--- src/rtl/m_ctrl_fsm.sv ---
// Multicycle MIPS control unit: a Moore FSM that sequences fetch, decode, execute,
// memory and write-back. It drives every datapath control input from the IR fields.
module m_ctrl_fsm #(
   parameter bit P_NOP_ON_ILLEGAL = 1'b1
) (
   input  logic        clk,
   input  logic        reset,
   input  logic [31:0] Inst,
   input  logic        zero,
   input  logic        overflow,
   input  logic        MIO_ready,
   output logic        IorD,
   output logic        IRWrite,
   output logic        RegWrite,
   output logic        ALUSrcA,
   output logic        PCWrite,
   output logic        PCWriteCond,
   output logic        Branch,
   output logic        Shift,
   output logic [1:0]  RegDst,
   output logic [1:0]  MemtoReg,
   output logic [1:0]  ALUSrcB,
   output logic [1:0]  PCSource,
   output logic [2:0]  ALU_operation,
   output logic        mem_r,
   output logic        mem_w,
   output logic [3:0]  state_out,
   output logic        ovf_exc,
   output logic        illegal_inst
);

   typedef enum logic [3:0] {
      S_IF  = 4'd0,  S_ID  = 4'd1,  S_MA  = 4'd2,  S_MRD = 4'd3,
      S_LWB = 4'd4,  S_MWR = 4'd5,  S_REX = 4'd6,  S_RWB = 4'd7,
      S_BR  = 4'd8,  S_J   = 4'd9,  S_IEX = 4'd10, S_IWB = 4'd11,
      S_LUI = 4'd12, S_JAL = 4'd13, S_JR  = 4'd14, S_ERR = 4'd15
   } state_t;

   localparam logic [2:0] ALU_AND = 3'b000, ALU_OR  = 3'b001, ALU_ADD = 3'b010,
                          ALU_XOR = 3'b011, ALU_NOR = 3'b100, ALU_SRL = 3'b101,
                          ALU_SUB = 3'b110, ALU_SLT = 3'b111;

   localparam logic [5:0] OP_RTYPE = 6'h00, OP_J    = 6'h02, OP_JAL  = 6'h03,
                          OP_BEQ   = 6'h04, OP_BNE  = 6'h05, OP_ADDI = 6'h08,
                          OP_SLTI  = 6'h0A, OP_ANDI = 6'h0C, OP_ORI  = 6'h0D,
                          OP_LUI   = 6'h0F, OP_LW   = 6'h23, OP_SW   = 6'h2B;

   localparam logic [5:0] F_SRL = 6'h02, F_JR  = 6'h08, F_ADD = 6'h20, F_SUB = 6'h22,
                          F_AND = 6'h24, F_OR  = 6'h25, F_XOR = 6'h26, F_NOR = 6'h27,
                          F_SLT = 6'h2A;

   state_t      state_q, state_d;
   logic        ovf_q, ovf_d;
   logic        ill_q, ill_d;
   logic [5:0]  op, funct;
   logic [2:0]  rex_alu, iex_alu;
   logic        rex_shift, rex_valid, rex_ovf_chk;
   state_t      ill_next;
   logic        unused_inputs;

   assign op            = Inst[31:26];
   assign funct         = Inst[5:0];
   assign ill_next      = P_NOP_ON_ILLEGAL ? S_IF : S_ERR;
   assign unused_inputs = ^{Inst[25:6], zero};

   always_ff @(posedge clk) begin
      if (reset) begin
         state_q <= S_IF;
         ovf_q   <= 1'b0;
         ill_q   <= 1'b0;
      end else begin
         state_q <= state_d;
         ovf_q   <= ovf_d;
         ill_q   <= ill_d;
      end
   end

   always_comb begin
      rex_alu     = ALU_AND;
      rex_shift   = 1'b0;
      rex_valid   = 1'b1;
      rex_ovf_chk = 1'b0;
      case (funct)
         F_ADD:   begin rex_alu = ALU_ADD; rex_ovf_chk = 1'b1; end
         F_SUB:   begin rex_alu = ALU_SUB; rex_ovf_chk = 1'b1; end
         F_AND:   rex_alu = ALU_AND;
         F_OR:    rex_alu = ALU_OR;
         F_XOR:   rex_alu = ALU_XOR;
         F_NOR:   rex_alu = ALU_NOR;
         F_SLT:   rex_alu = ALU_SLT;
         F_SRL:   begin rex_alu = ALU_SRL; rex_shift = 1'b1; end
         default: rex_valid = 1'b0;
      endcase
   end

   always_comb begin
      iex_alu = ALU_AND;
      case (op)
         OP_ADDI: iex_alu = ALU_ADD;
         OP_SLTI: iex_alu = ALU_SLT;
         OP_ANDI: iex_alu = ALU_AND;
         OP_ORI:  iex_alu = ALU_OR;
         default: iex_alu = ALU_AND;
      endcase
   end

   // Only ADD, SUB and ADDI can suppress write-back; SLT/SLTI overflow is meaningless.
   always_comb begin
      state_d = state_q;
      ovf_d   = ovf_q;
      ill_d   = 1'b0;
      case (state_q)
         S_IF:  if (MIO_ready) state_d = S_ID;
         S_ID: begin
            case (op)
               OP_LW, OP_SW:                      state_d = S_MA;
               OP_RTYPE:                          state_d = (funct == F_JR) ? S_JR : S_REX;
               OP_BEQ, OP_BNE:                    state_d = S_BR;
               OP_J:                              state_d = S_J;
               OP_JAL:                            state_d = S_JAL;
               OP_ADDI, OP_SLTI, OP_ANDI, OP_ORI: state_d = S_IEX;
               OP_LUI:                            state_d = S_LUI;
               default: begin
                  ill_d   = 1'b1;
                  state_d = ill_next;
               end
            endcase
         end
         S_MA:  state_d = (op == OP_SW) ? S_MWR : S_MRD;
         S_MRD: if (MIO_ready) state_d = S_LWB;
         S_MWR: if (MIO_ready) state_d = S_IF;
         S_REX: begin
            ovf_d = overflow & rex_ovf_chk;
            if (rex_valid) begin
               state_d = S_RWB;
            end else begin
               ill_d   = 1'b1;
               state_d = ill_next;
            end
         end
         S_IEX: begin
            ovf_d   = overflow & (op == OP_ADDI);
            state_d = S_IWB;
         end
         S_LWB, S_RWB, S_IWB, S_BR, S_J, S_JAL, S_JR, S_LUI: state_d = S_IF;
         S_ERR:   state_d = S_ERR;
         default: state_d = S_IF;
      endcase
   end

   always_comb begin
      IorD          = 1'b0;
      IRWrite       = 1'b0;
      RegWrite      = 1'b0;
      ALUSrcA       = 1'b0;
      PCWrite       = 1'b0;
      PCWriteCond   = 1'b0;
      Branch        = 1'b0;
      Shift         = 1'b0;
      RegDst        = 2'b00;
      MemtoReg      = 2'b00;
      ALUSrcB       = 2'b00;
      PCSource      = 2'b00;
      ALU_operation = ALU_AND;
      mem_r         = 1'b0;
      mem_w         = 1'b0;
      ovf_exc       = 1'b0;
      case (state_q)
         S_IF: begin
            mem_r = 1'b1; IRWrite = 1'b1; ALUSrcB = 2'b01;
            ALU_operation = ALU_ADD; PCWrite = 1'b1;
         end
         S_ID:  begin ALUSrcB = 2'b11; ALU_operation = ALU_ADD; end
         S_MA:  begin ALUSrcA = 1'b1; ALUSrcB = 2'b10; ALU_operation = ALU_ADD; end
         S_MRD: begin IorD = 1'b1; mem_r = 1'b1; end
         S_LWB: begin RegWrite = 1'b1; MemtoReg = 2'b01; end
         S_MWR: begin IorD = 1'b1; mem_w = 1'b1; end
         S_REX: begin ALUSrcA = 1'b1; ALU_operation = rex_alu; Shift = rex_shift; end
         S_RWB: begin RegDst = 2'b01; RegWrite = ~ovf_q; ovf_exc = ovf_q; end
         S_IEX: begin ALUSrcA = 1'b1; ALUSrcB = 2'b10; ALU_operation = iex_alu; end
         S_IWB: begin RegWrite = ~ovf_q; ovf_exc = ovf_q; end
         S_BR: begin
            ALUSrcA = 1'b1; ALU_operation = ALU_SUB; PCWriteCond = 1'b1;
            PCSource = 2'b01; Branch = (op == OP_BEQ);
         end
         S_J:   begin PCSource = 2'b10; PCWrite = 1'b1; end
         S_JAL: begin
            RegDst = 2'b10; MemtoReg = 2'b11; RegWrite = 1'b1;
            PCSource = 2'b10; PCWrite = 1'b1;
         end
         S_JR:  begin PCSource = 2'b11; PCWrite = 1'b1; end
         S_LUI: begin MemtoReg = 2'b10; RegWrite = 1'b1; end
         default: ;
      endcase
   end

   assign illegal_inst = ill_q;
   assign state_out    = state_q;

endmodule

--- config.mk ---
export PLATFORM = asap7
export DESIGN_NAME = m_ctrl_fsm
export DESIGN_NICKNAME = d
export VERILOG_FILES = /design/src/rtl/m_ctrl_fsm.sv
export SDC_FILE = /design/constraint.sdc
export NUM_CORES = 1
export LEC_CHECK = 0
export BUFFER_PORTS_ARGS = -buffer_cell BUFx2_ASAP7_75t_R
export CORE_ASPECT_RATIO = 2
export CORE_MARGIN = 0.5
export CORE_UTILIZATION = 40
export CORNER = TC
export DETAILED_ROUTE_END_ITERATION = 6
export GPL_TIMING_DRIVEN = 0
export PLACE_DENSITY = 0.68
export SYNTH_ARGS = -nofsm -noshare
export SYNTH_HDL_FRONTEND = slang
export SYNTH_SLANG_ARGS = --single-unit
--- constraint.sdc ---
# times in ps, capacitances in fF
create_clock -name clk -period 310 [get_ports clk]
set_clock_uncertainty 5 [all_clocks]
set_input_delay 15.5 -clock clk [delete_from_list [all_inputs] [get_ports clk]]
set_output_delay 15.5 -clock clk [all_outputs]
set_load 5 [all_outputs]
-- Yosys cells after proc, flatten, opt, wreduce, memory -nomap -nowiden
Cells that the tools add are included.
- logic and storage cells: 97
- input port bits: 37
- flip-flop bits (word level): 6
- output and inout bits: 27
- muxes and demuxes: 33
- reduce and logical (&&, ||, !) cells: 20
- equal/unequal tests: 38
- bitwise operators: 3
- operators by type and width (kind ; number):
    equality test 6 bit, second input constant ; 9
    equality test 6 x 4 -> 1 bit, second input constant ; 6
    case mux 4 bit (9 select lines) ; 1
    equality test 4 bit, second input constant ; 8
    case mux 4 bit (7 select lines) ; 1
    case mux 3 bit (7 select lines) ; 1
    equality test 6 x 2 -> 1 bit, second input constant ; 3
    case mux 2 bit (3 select lines) ; 3
    equality test 4 x 3 -> 1 bit, second input constant ; 4
    2-to-1 mux 4 bit ; 4
    OR reduction 2 bit ; 8
    OR reduction 8 bit ; 2
    2-to-1 mux 1 bit ; 15
    equality test 6 x 3 -> 1 bit, second input constant ; 2
    case mux 3 bit (4 select lines) ; 1
    OR reduction 12 bit ; 1
    OR reduction 4 bit ; 3
    case mux 3 bit (3 select lines) ; 1
    equality test 4 x 2 -> 1 bit, second input constant ; 2
    logical NOT 6 bit ; 1
    2-to-1 mux 3 bit ; 2
    != test 2 bit, second input constant ; 3
    case mux 1 bit (2 select lines) ; 3
    OR reduction 3 bit ; 2
    other kinds (7) ; 8

-- Longest topological paths before layout
Gate-level depths: netlist of run 1.
- word-level depth: 5
- mapped depth: 6
- depth with buffers taken out: 5

-- Least setup slack after synthesis of run 1
Ideal clock, no wire load.
- path type: register -> output
- start: register state_q[2], in the netlist state_out[2]
- end: output ALU_operation[2]
- arrival: 227.1 ps
- cell stages (with the launch flop): 6
- buffers on the path: 2
- required time: 289.5 ps
- path slack: 62.4 ps
- path through: DFFHQNx1 > BUFx12f > BUFx4f > AND5x1 > AND3x1 > AO221x1
- longest elaborated chain between the ends: 3
- ends and longest elaborated chain (element ; RTL line ; RTL):
    start: declaration ; 52 ; state_t state_q, state_d;
    start signal: assignment ; 72 ; state_q <= state_d;
    equality test 4 x 2 -> 1 bit (tied with other cells) ; 168 ; case (state_q)
    OR reduction 3 bit (no line) ; n/a ;
    case mux 3 bit (4 select lines) (*) ; 168 ;
    end: declaration ; 24 ; output logic [2:0] ALU_operation,
Mark *: on every way between the ends. The rest lies on a longest branch, timed or not.

-- Worst setup path in the final report of run 1
Ends and elaborated chain as after synthesis.

==> results of run 1 <==
==> tightest hold or removal path, cell delays in order <==
cell and delay [ps]:
BUFx2_ASAP7_75t_R 17, NAND3x1_ASAP7_75t_R 16, AOI21x1_ASAP7_75t_R 11
==> cell usage after synthesis <==
cell type,n
AND2x2_ASAP7_75t_R,5
AND3x1_ASAP7_75t_R,12
AND3x2_ASAP7_75t_R,2
AND3x4_ASAP7_75t_R,1
AND4x1_ASAP7_75t_R,6
AND4x2_ASAP7_75t_R,1
AND5x1_ASAP7_75t_R,5
AO21x1_ASAP7_75t_R,6
AO221x1_ASAP7_75t_R,2
AO32x1_ASAP7_75t_R,3
AO33x2_ASAP7_75t_R,2
AOI21x1_ASAP7_75t_R,2
AOI221x1_ASAP7_75t_R,2
AOI22x1_ASAP7_75t_R,1
BUFx12f_ASAP7_75t_R,1
BUFx2_ASAP7_75t_R,1
BUFx3_ASAP7_75t_R,3
BUFx4f_ASAP7_75t_R,4
BUFx6f_ASAP7_75t_R,3
DFFHQNx1_ASAP7_75t_R,6
INVx1_ASAP7_75t_R,13
INVx2_ASAP7_75t_R,3
INVx3_ASAP7_75t_R,3
INVx5_ASAP7_75t_R,2
MAJx2_ASAP7_75t_R,1
MAJx3_ASAP7_75t_R,1
NAND2x1_ASAP7_75t_R,11
NAND2x2_ASAP7_75t_R,2
NAND3x1_ASAP7_75t_R,1
NOR2x1_ASAP7_75t_R,9
NOR2x2_ASAP7_75t_R,1
NOR3x1_ASAP7_75t_R,1
NOR3x2_ASAP7_75t_R,1
OA211x2_ASAP7_75t_R,6
OA21x2_ASAP7_75t_R,11
OA222x2_ASAP7_75t_R,1
OAI21x1_ASAP7_75t_R,1
OR2x2_ASAP7_75t_R,6
OR3x1_ASAP7_75t_R,4
OR4x1_ASAP7_75t_R,5
OR5x1_ASAP7_75t_R,2
XNOR2x2_ASAP7_75t_R,1
XOR2x2_ASAP7_75t_R,4
==> power by group through the flow <==
stage / logic, mW / clock network (mW) / registers [mW]
finish: 0.361 / 0.0176 / 0.0411
global route: 0.373 / 0.0187 / 0.0415
CTS: 0.362 / 0.0177 / 0.0411
detailed placement: 0.361 / 0 / 0.0419
global placement: 0.359 / 0 / 0.0417
floorplan: 0.292 / 0 / 0.0416
==> layout make-up <==
class	instances	area, sq um	share of cell area [%]
Buffer	12	1.502	6.641
Multi-Input combinational cell	119	13.08	57.83
Timing Repair Buffer	40	2.916	12.89
Tap cell	68	1.983	8.769
Clock buffer	3	0.2187	0.9671
Inverter	21	1.166	5.158
Sequential cell	6	1.750	7.737
==> cell families after synthesis <==
logic type / count (synthesis) / share of synthesized area, %
xor gates and xnor gates: 5 / 4.587
buffers and inverters: 33 / 15.26
DFF: 6 / 10.01
adders and majority gates: 2 / 1.585
and+or+nand+nor: 75 / 43.62
AOI/OAI and AO/OA: 37 / 24.94
==> final timing paths <==
path | from | to | slack, ps | depth (start not counted)
worst max-delay path | state_out[2] | ALU_operation[2] | 5 | 6
worst min-delay path | overflow | ovf_q | 8 | 3
worst max register to register | state_out[2] | state_out[3] | 64 | 6
worst min register to register | ovf_q | ovf_q | 93 | 3
==> per-stage QoR <==
stage | worst slack [ps] | cells | hold slack [ps]
global route | 0.2995 | 269 | 6.985
CTS | 4.865 | 269 | 6.960
global placement | 44.33 | 265 | 34.91
floorplan | 62.42 | 158 | 5.209
finish | 5.417 | 269 | 7.701
detailed placement | 44.28 | 265 | 35.81
==> timing repair <==
action | in CTS | in global routing
setup buffers | 0 | 0
hold buffers | 1 | 0
endpoints found under the setup margin | 0 | 1
hold endpoints to repair | 2 | 0
resized for setup | 0 | 1
==> registers in the layout (all words and copies together), names as in the netlist <==
signal and flops:
ovf_q 1, state_out 4, illegal_inst 1
==> metal layers <==
| layer | vias to the layer above | routed length [um] | track usage [%] | part of all wire (%) |
|---|---|---|---|---|
| M7 | - | 0 | 0 | 0 |
| M6 | 0 | 0 | 0 | 0 |
| M5 | 0 | 5 | 0.9097 | 1.3 |
| M4 | 11 | 42 | 1.498 | 11 |
| M3 | 102 | 211 | 18.15 | 53 |
| M2 | 856 | 137 | 19.34 | 35 |
| M1 | 662 | - | - | - |
==> metrics.txt, run 1 <==
TritonCTS clock tree built; number of inserted filler cells in the final layout 279; slew margin rel. 86.10%; remaining number of nets flagged by the antenna check after routing 0; number of distinct standard cells referenced by the synthesized netlist 43; most frequent cells in the layout BUFx2_ASAP7_75t_R, INVx1_ASAP7_75t_R, AND3x1_ASAP7_75t_R, NAND2x1_ASAP7_75t_R, OA21x2_ASAP7_75t_R; count of endpoints failing hold in the final timing report 0; clock sink count 6; Die Ht 10.35 um; combinational cell fraction of total power 86.0%; kind of critical path reg -> out; detailed router's first-iteration violation count 50; net count after synthesis 195; vias in the first global route 1475; All-Layer GR Usage 8.339%; Arrival @ worst endpoint 284 ps; post-place instance area 22.31 sq um; relative contribution of sequential cells to total power 9.8%; final non-filler cell area 22.61 sq um; Startpoint Class register; share of the cycle needed by the critical path after routing 98.25%; global-route wire length before repair 635 um; final sum of negative setup slack 0 ps; final period demand of the worst path 304.6 ps; PD cells 18550 nW/um^2; core occupancy in the finished layout 53.67%; Net Sw Frac 52.01%; Detailed Place HPWL 330.8 um; antenna diode count 0; Worst Tran Pin Value 44.47 ps; synthesized flop and latch total 6; Post-Route WL 397 um; count of pins over their slew limit 0; placeable core region 42.14 sq um; count of pins on the block boundary 64; cell types with the largest area share after synthesis DFFHQNx1_ASAP7_75t_R, OA21x2_ASAP7_75t_R, AND3x1_ASAP7_75t_R; Area Growth Syn to Fin 29.36%; static leakage 20.48 nW; most frequent standard cell in the layout excluding fill and tap cells BUFx2_ASAP7_75t_R; clock root buffer master BUFx2_ASAP7_75t_R; Syn Std Cell Area 17.48 sq um; fraction of final layout cells sized beyond drive strength 1 54.73%; first-pass detailed-route iteration total 4; Row Count 34; cell with the largest stage delay on the worst path DFFHQNx1_ASAP7_75t_R; Pint 0.2013 mW; proportion of power drawn by the clock network 4.2%; clock latency on the worst-skew pair 36 ps; delay contributed by the slowest stage of the critical path 60 ps; cell type group with the largest total delay on the critical path simple AND/OR/NAND/NOR gates; total die area 58.71 sq um; DRC violations left 0; critical path peak fanout 10; unrepaired setup endpoints after global routing false; grt total ovfl 0; largest net degree at the start of global routing 11; highest ir drop seen on vdd 0.006134 V; worst min-delay path class in -> reg; GP Congestion 0.5017; net switching power figure 0.2182 mW; maximum achievable frequency 3.283 GHz; top-area cell type share of the netlist area 10.01%; synthesis warning total 1; via/cell ratio 6.063; critical path data required time 290 ps; cell chain of the critical path BUFx12f -> BUFx4f -> AND5x1 -> AND3x2 -> AO221x1 -> BUFx2; final-report setup violation count 0; number of buffers on the longest clock path 2; final layout net count 240; Seq/Total Area, Yosys 10.01%; starting density of the core 41.49%; cell type with the highest aggregate area in the netlist DFFHQNx1_ASAP7_75t_R; horizontal extent of the die 5.674 um; number of instances in the synthesized netlist 158; Clock Pin Slew Worst Setup and Hold Paths 13 ps; via total after detailed routing 1631; outcome finished clean; average size of a mapped cell 0.1106 sq um; total buffers and inverters traversed by the critical path 3; detail-routed net length per standard cell 1.476 um; TritonCTS Buffers 3; number of max-cap violations 0; overall power 0.4195 mW; port bufs 39; number of levels in the clock H-tree 1; category of the worst setup path capture point output pin
Note: power is estimated with default switching activity, not from simulation.
==> run 2, diff against run 1 <==
--- a/config.mk
+++ b/config.mk
@@ -8,11 +8,11 @@
 export BUFFER_PORTS_ARGS = -buffer_cell BUFx2_ASAP7_75t_R
 export CORE_ASPECT_RATIO = 2
 export CORE_MARGIN = 0.5
-export CORE_UTILIZATION = 40
+export CORE_UTILIZATION = 30
 export CORNER = TC
 export DETAILED_ROUTE_END_ITERATION = 6
 export GPL_TIMING_DRIVEN = 0
-export PLACE_DENSITY = 0.68
+export PLACE_DENSITY = 0.54
 export SYNTH_ARGS = -nofsm -noshare
 export SYNTH_HDL_FRONTEND = slang
 export SYNTH_SLANG_ARGS = --single-unit
==> metrics.txt, run 2 (synthesized netlist as in run 1, its figures left out) <==
Critical path destination ALU_operation[2]; combinational cell fraction of total power 86.0%; number of levels in the clock H-tree 1; DR WL M4 14 um; count of pins on the block boundary 64; Detailed Place HPWL 390.1 um; maximum achievable frequency 3.350 GHz; final period demand of the worst path 298.5 ps; most frequent cells in the layout BUFx2_ASAP7_75t_R, INVx1_ASAP7_75t_R, AND3x1_ASAP7_75t_R, NAND2x1_ASAP7_75t_R, OA21x2_ASAP7_75t_R; via/cell ratio 6.126; relative contribution of sequential cells to total power 9.6%; detailed router's first-iteration violation count 30; remaining number of nets flagged by the antenna check after routing 0; fraction of final layout cells sized beyond drive strength 1 54.50%; All-Layer GR Usage 7.704%; Startpoint Class register; TritonCTS Buffers 3; unrepaired setup endpoints after global routing false; kind of critical path reg -> out; largest net degree at the start of global routing 11; reg-to-reg setup timing slack 66 ps; Post-Layout Cell Count 278; PD cells 18520 nW/um^2; slew margin rel. 84.81%; number of max-cap violations 0; total die area 75.45 sq um; proportion of power drawn by the clock network 4.4%; critical path data required time 290 ps; Clock Pin Slew Worst Setup and Hold Paths 15 ps; clock root buffer master BUFx2_ASAP7_75t_R; port bufs 39; count of pins over their slew limit 0; Detail Route M3 WL 285 um; count of endpoints failing hold in the final timing report 0; antenna diode count 0; final sum of negative setup slack 0 ps; static leakage 20.28 nW; final-report setup violation count 0; global-route wire length before repair 748 um; final layout net count 239; Net Sw Frac 52.71%; detail-routed net length per standard cell 1.673 um; horizontal extent of the die 6.397 um; TritonCTS clock tree built; Area Growth Syn to Fin 30.45%; endpoint of the worst-slack reg-to-reg timing path state_out[2]; share of the cycle needed by the critical path after routing 96.30%; worst min-delay path class in -> reg; category of the worst setup path capture point output pin; clock latency on the worst-skew pair 38 ps; highest ir drop seen on vdd 0.008924 V; grt total ovfl 0; post-route M2 wirelength 144 um; DRC violations left 0; placeable core region 56.29 sq um; Pint 0.1997 mW; GP Congestion 0.5200; critical path peak fanout 10; starting density of the core 31.05%; outcome finished clean; first-pass detailed-route iteration total 2; crit path from state_out[0]; Arrival @ worst endpoint 278 ps; vias in the first global route 1626; clock sink count 6; number of flip-flops in the largest register 4; most frequent standard cell in the layout excluding fill and tap cells BUFx2_ASAP7_75t_R; Die Ht 11.79 um; number of inserted filler cells in the final layout 338; Row Count 39; number of buffers on the longest clock path 2; startpoint of the worst-slack reg-to-reg timing path state_out[2]; Placed Cells 275; via total after detailed routing 1703; Worst Tran Pin Value 48.60 ps; net switching power figure 0.2226 mW; Post-Route WL 465 um; reg2reg path depth 6
[run 2: cell count changes in the layout (fill, tap and decap cells not counted), sizes merged]
cell | previous run | this run
BUF | 55 | 54
[run 2: how the worst min path moves through the flow]
stage	start	end	slack, ps	cells after the start
finish	overflow	ovf_q	2	3
detailed placement	reset	ovf_q	36	2
CTS	overflow	ovf_q	2	3
global placement	reset	ovf_q	36	2
global route	overflow	ovf_q	6	3
floorplan	reset	ovf_q	5	1
[run 2: critical path, cell delays in order (launching register included)]
cell and delay, ps:
DFFHQNx1_ASAP7_75t_R 53, BUFx4f_ASAP7_75t_R 26, BUFx4f_ASAP7_75t_R 27, AND5x1_ASAP7_75t_R 42
AND3x2_ASAP7_75t_R 35, AO221x1_ASAP7_75t_R 30, BUFx3_ASAP7_75t_R 24
[run 2: final cells by class]
| type | count | area [sq um] | share of cell area, % |
|---|---|---|---|
| Multi-Input combinational cell | 119 | 13.08 | 57.35 |
| Clock buffer | 3 | 0.2187 | 0.9591 |
| Tap cell | 78 | 2.274 | 9.974 |
| Inverter | 21 | 1.166 | 5.115 |
| Sequential cell | 6 | 1.750 | 7.673 |
| Buffer | 11 | 1.385 | 6.074 |
| Timing Repair Buffer | 40 | 2.931 | 12.85 |
[run 2: routing by layer]
| metal | GRT usage [%] | part of all wire [%] | vias up |
|---|---|---|---|
| M4 | 0.9912 | 3.0 | 36 |
| M1 | - | - | 660 |
| M5 | 2.326 | 4.5 | 0 |
| M3 | 19.90 | 61 | 85 |
| M2 | 13.03 | 31 | 922 |
| M7 | 0 | 0 | - |
| M6 | 0 | 0 | 0 |
[run 2: power by group through the flow]
stage | registers, mW | logic, mW | clock network [mW]
finish | 0.0404 | 0.363 | 0.0187
CTS | 0.0411 | 0.368 | 0.0184
floorplan | 0.0416 | 0.292 | 0
global route | 0.0408 | 0.376 | 0.0193
detailed placement | 0.0417 | 0.367 | 0
global placement | 0.0418 | 0.368 | 0
[run 2: stage by stage]
| step | hold slack, ps | power (mW) | area [sq um] | util (%) | setup slack [ps] |
|---|---|---|---|---|---|
| 6_report | 1.815 | 0.4223 | 22.80 | 40.51 | 11.48 |
| 5_1_grt | 5.674 | 0.4362 | 22.80 | 40.51 | 4.691 |
| 4_1_cts | 2.453 | 0.4271 | 22.91 | 40.69 | 2.884 |
| 3_5_place_dp | 35.68 | 0.4086 | 22.60 | 40.14 | 41.02 |
| 3_3_place_gp | 36.13 | 0.4093 | 22.60 | 40.14 | 39.77 |
| 2_1_floorplan | 5.209 | 0.3338 | 17.48 | - | 62.42 |
[run 2: what timing repair did]
action | 4_1_cts | 5_1_grt
hold buffers | 1 | 0
hold endpoints to repair | 3 | 0
gates resized for setup | 1 | 3
setup endpoints to repair | 1 | 2
setup buffers | 0 | 0
==> run 3, diff against run 2 <==
==> constraint.sdc (replaced) <==
# times in ps, capacitances in fF
create_clock -name clk -period 310 [get_ports clk]
set_clock_uncertainty 5 [all_clocks]
set_input_delay 31 -clock clk [delete_from_list [all_inputs] [get_ports clk]]
set_output_delay 31 -clock clk [all_outputs]
set_load 5 [all_outputs]
==> metrics.txt, run 3 (synthesized netlist as in run 1, its figures left out) <==
outcome finished clean; DRC violations left 0; DR WL M4 12 um; unrepaired setup endpoints after global routing false; core occupancy in the finished layout 42.01%; final non-filler cell area 23.65 sq um; critical path peak fanout 10; endpoint of the worst-slack reg-to-reg timing path state_out[3]; largest net degree at the start of global routing 18; hold bufs inserted after CTS 0; most frequent standard cell in the layout excluding fill and tap cells BUFx2_ASAP7_75t_R; detail-routed net length per standard cell 1.650 um; slew margin rel. 87.28%; All-Layer GR Usage 7.618%; clock latency on the worst-skew pair 37 ps; worst hold path depth 2; fraction of final layout cells sized beyond drive strength 1 56.73%; Clock Pin Slew Worst Setup and Hold Paths 14 ps; Row Count 39; cell chain of the critical path BUFx6f -> BUFx6f -> AND5x1 -> AND3x2 -> AO221x1 -> BUFx3; total die area 75.45 sq um; horizontal extent of the die 6.397 um; startpoint of the worst-slack reg-to-reg timing path state_out[3]; number of levels in the clock H-tree 1; final-report setup violation count 0; count of pins on the block boundary 64; GP Congestion 0.5200; cell type group with the largest total delay on the critical path simple AND/OR/NAND/NOR gates; TritonCTS Buffers 3; Startpoint Class register; maximum achievable frequency 3.326 GHz; reg-to-reg setup timing slack 55 ps; PD cells 18760 nW/um^2; remaining number of nets flagged by the antenna check after routing 0; Post-Route WL 472 um; final period demand of the worst path 300.6 ps; Post-Layout Cell Count 286; Detailed Place HPWL 390.1 um; number of flip-flops in the largest register 4; overall power 0.4437 mW; combinational cell fraction of total power 86.7%; TritonCTS clock tree built; vias in the first global route 1609; Worst Tran Pin Value 40.70 ps; Placed Cells 275; global-route wire length before repair 740 um; highest ir drop seen on vdd 0.008994 V; worst min-delay path class in -> reg; proportion of power drawn by the clock network 4.1%; count of pins over their slew limit 0; static leakage 21.95 nW; critical path data required time 274 ps; antenna diode count 0; post-route M2 wirelength 149 um; Hold WS 10.60 ps; number of buffers on the longest clock path 2; setup slack at placement 25.52 ps; first-pass detailed-route iteration total 3; number of max-cap violations 0; end of the worst hold path ovf_q; via total after detailed routing 1717; reg2reg path depth 7; total buffers and inverters traversed by the critical path 3; least setup slack across all paths after layout 9.356 ps; number of inserted filler cells in the final layout 345; kind of critical path reg -> out; detailed router's first-iteration violation count 26; cell seen most often among critical-path stages BUFx6f_ASAP7_75t_R; Die Ht 11.79 um; grt total ovfl 0; port bufs 39; clock sink count 6; delay contributed by the slowest stage of the critical path 54 ps; Pint 0.2152 mW; final sum of negative setup slack 0 ps; clock root buffer master BUFx2_ASAP7_75t_R; net switching power figure 0.2284 mW; final layout net count 247; category of the worst setup path capture point output pin; Detail Route M3 WL 289 um; via/cell ratio 6.003; share of the cycle needed by the critical path after routing 96.98%; post-place instance area 22.60 sq um; Area Growth Syn to Fin 35.28%; relative contribution of sequential cells to total power 9.1%; placeable core region 56.29 sq um; Arrival @ worst endpoint 265 ps; count of endpoints failing hold in the final timing report 0; Net Sw Frac 51.49%; startpoint of the lowest-slack hold path reset; starting density of the core 31.05%; cell with the largest stage delay on the worst path DFFHQNx1_ASAP7_75t_R; most frequent cells in the layout BUFx2_ASAP7_75t_R, INVx1_ASAP7_75t_R, BUFx3_ASAP7_75t_R, AND3x1_ASAP7_75t_R, OA21x2_ASAP7_75t_R
-- run 3: per-layer routing --
layer / track usage (%) / share of wire (%) / up-vias
M6: 0 / 0 / 0
M4: 0.9912 / 2.5 / 34
M7: 0 / 0 / -
M3: 19.45 / 61 / 87
M1: - / - / 676
M5: 2.326 / 4.2 / 0
M2: 13.13 / 32 / 920
-- run 3: layout make-up --
type,count,area [sq um],area share [%]
Multi-Input combinational cell,119,13.14,55.55
Timing Repair Buffer,48,3.645,15.41
Tap cell,78,2.274,9.618
Sequential cell,6,1.750,7.398
Buffer,11,1.443,6.104
Inverter,21,1.181,4.994
Clock buffer,3,0.2187,0.9248
-- run 3: how the worst max path moves through the flow --
stage                            start               end  slack, ps  cells past startpoint
after floorplan           state_out[2]  ALU_operation[2]         47                      5
after global placement    state_out[2]  ALU_operation[2]         24                      6
after detailed placement  state_out[2]  ALU_operation[2]         26                      6
after CTS                 state_out[1]           PCWrite          2                      7
after global routing      state_out[0]  ALU_operation[2]          1                      6
final                     state_out[0]  ALU_operation[2]          9                      6
-- run 3: repair_timing --
item                       CTS  global route
resized for setup            5             3
pin swaps                    0             1
setup endpoints to repair    3             4
setup buffers                0             9
-- run 3: power groups by stage --
stage	registers [mW]	clock network (mW)	logic [mW]
floorplan	0.0416	0	0.292
global placement	0.0418	0	0.368
detailed placement	0.0417	0	0.367
CTS	0.0405	0.0184	0.367
global route	0.0409	0.0194	0.396
finish	0.0405	0.0183	0.385
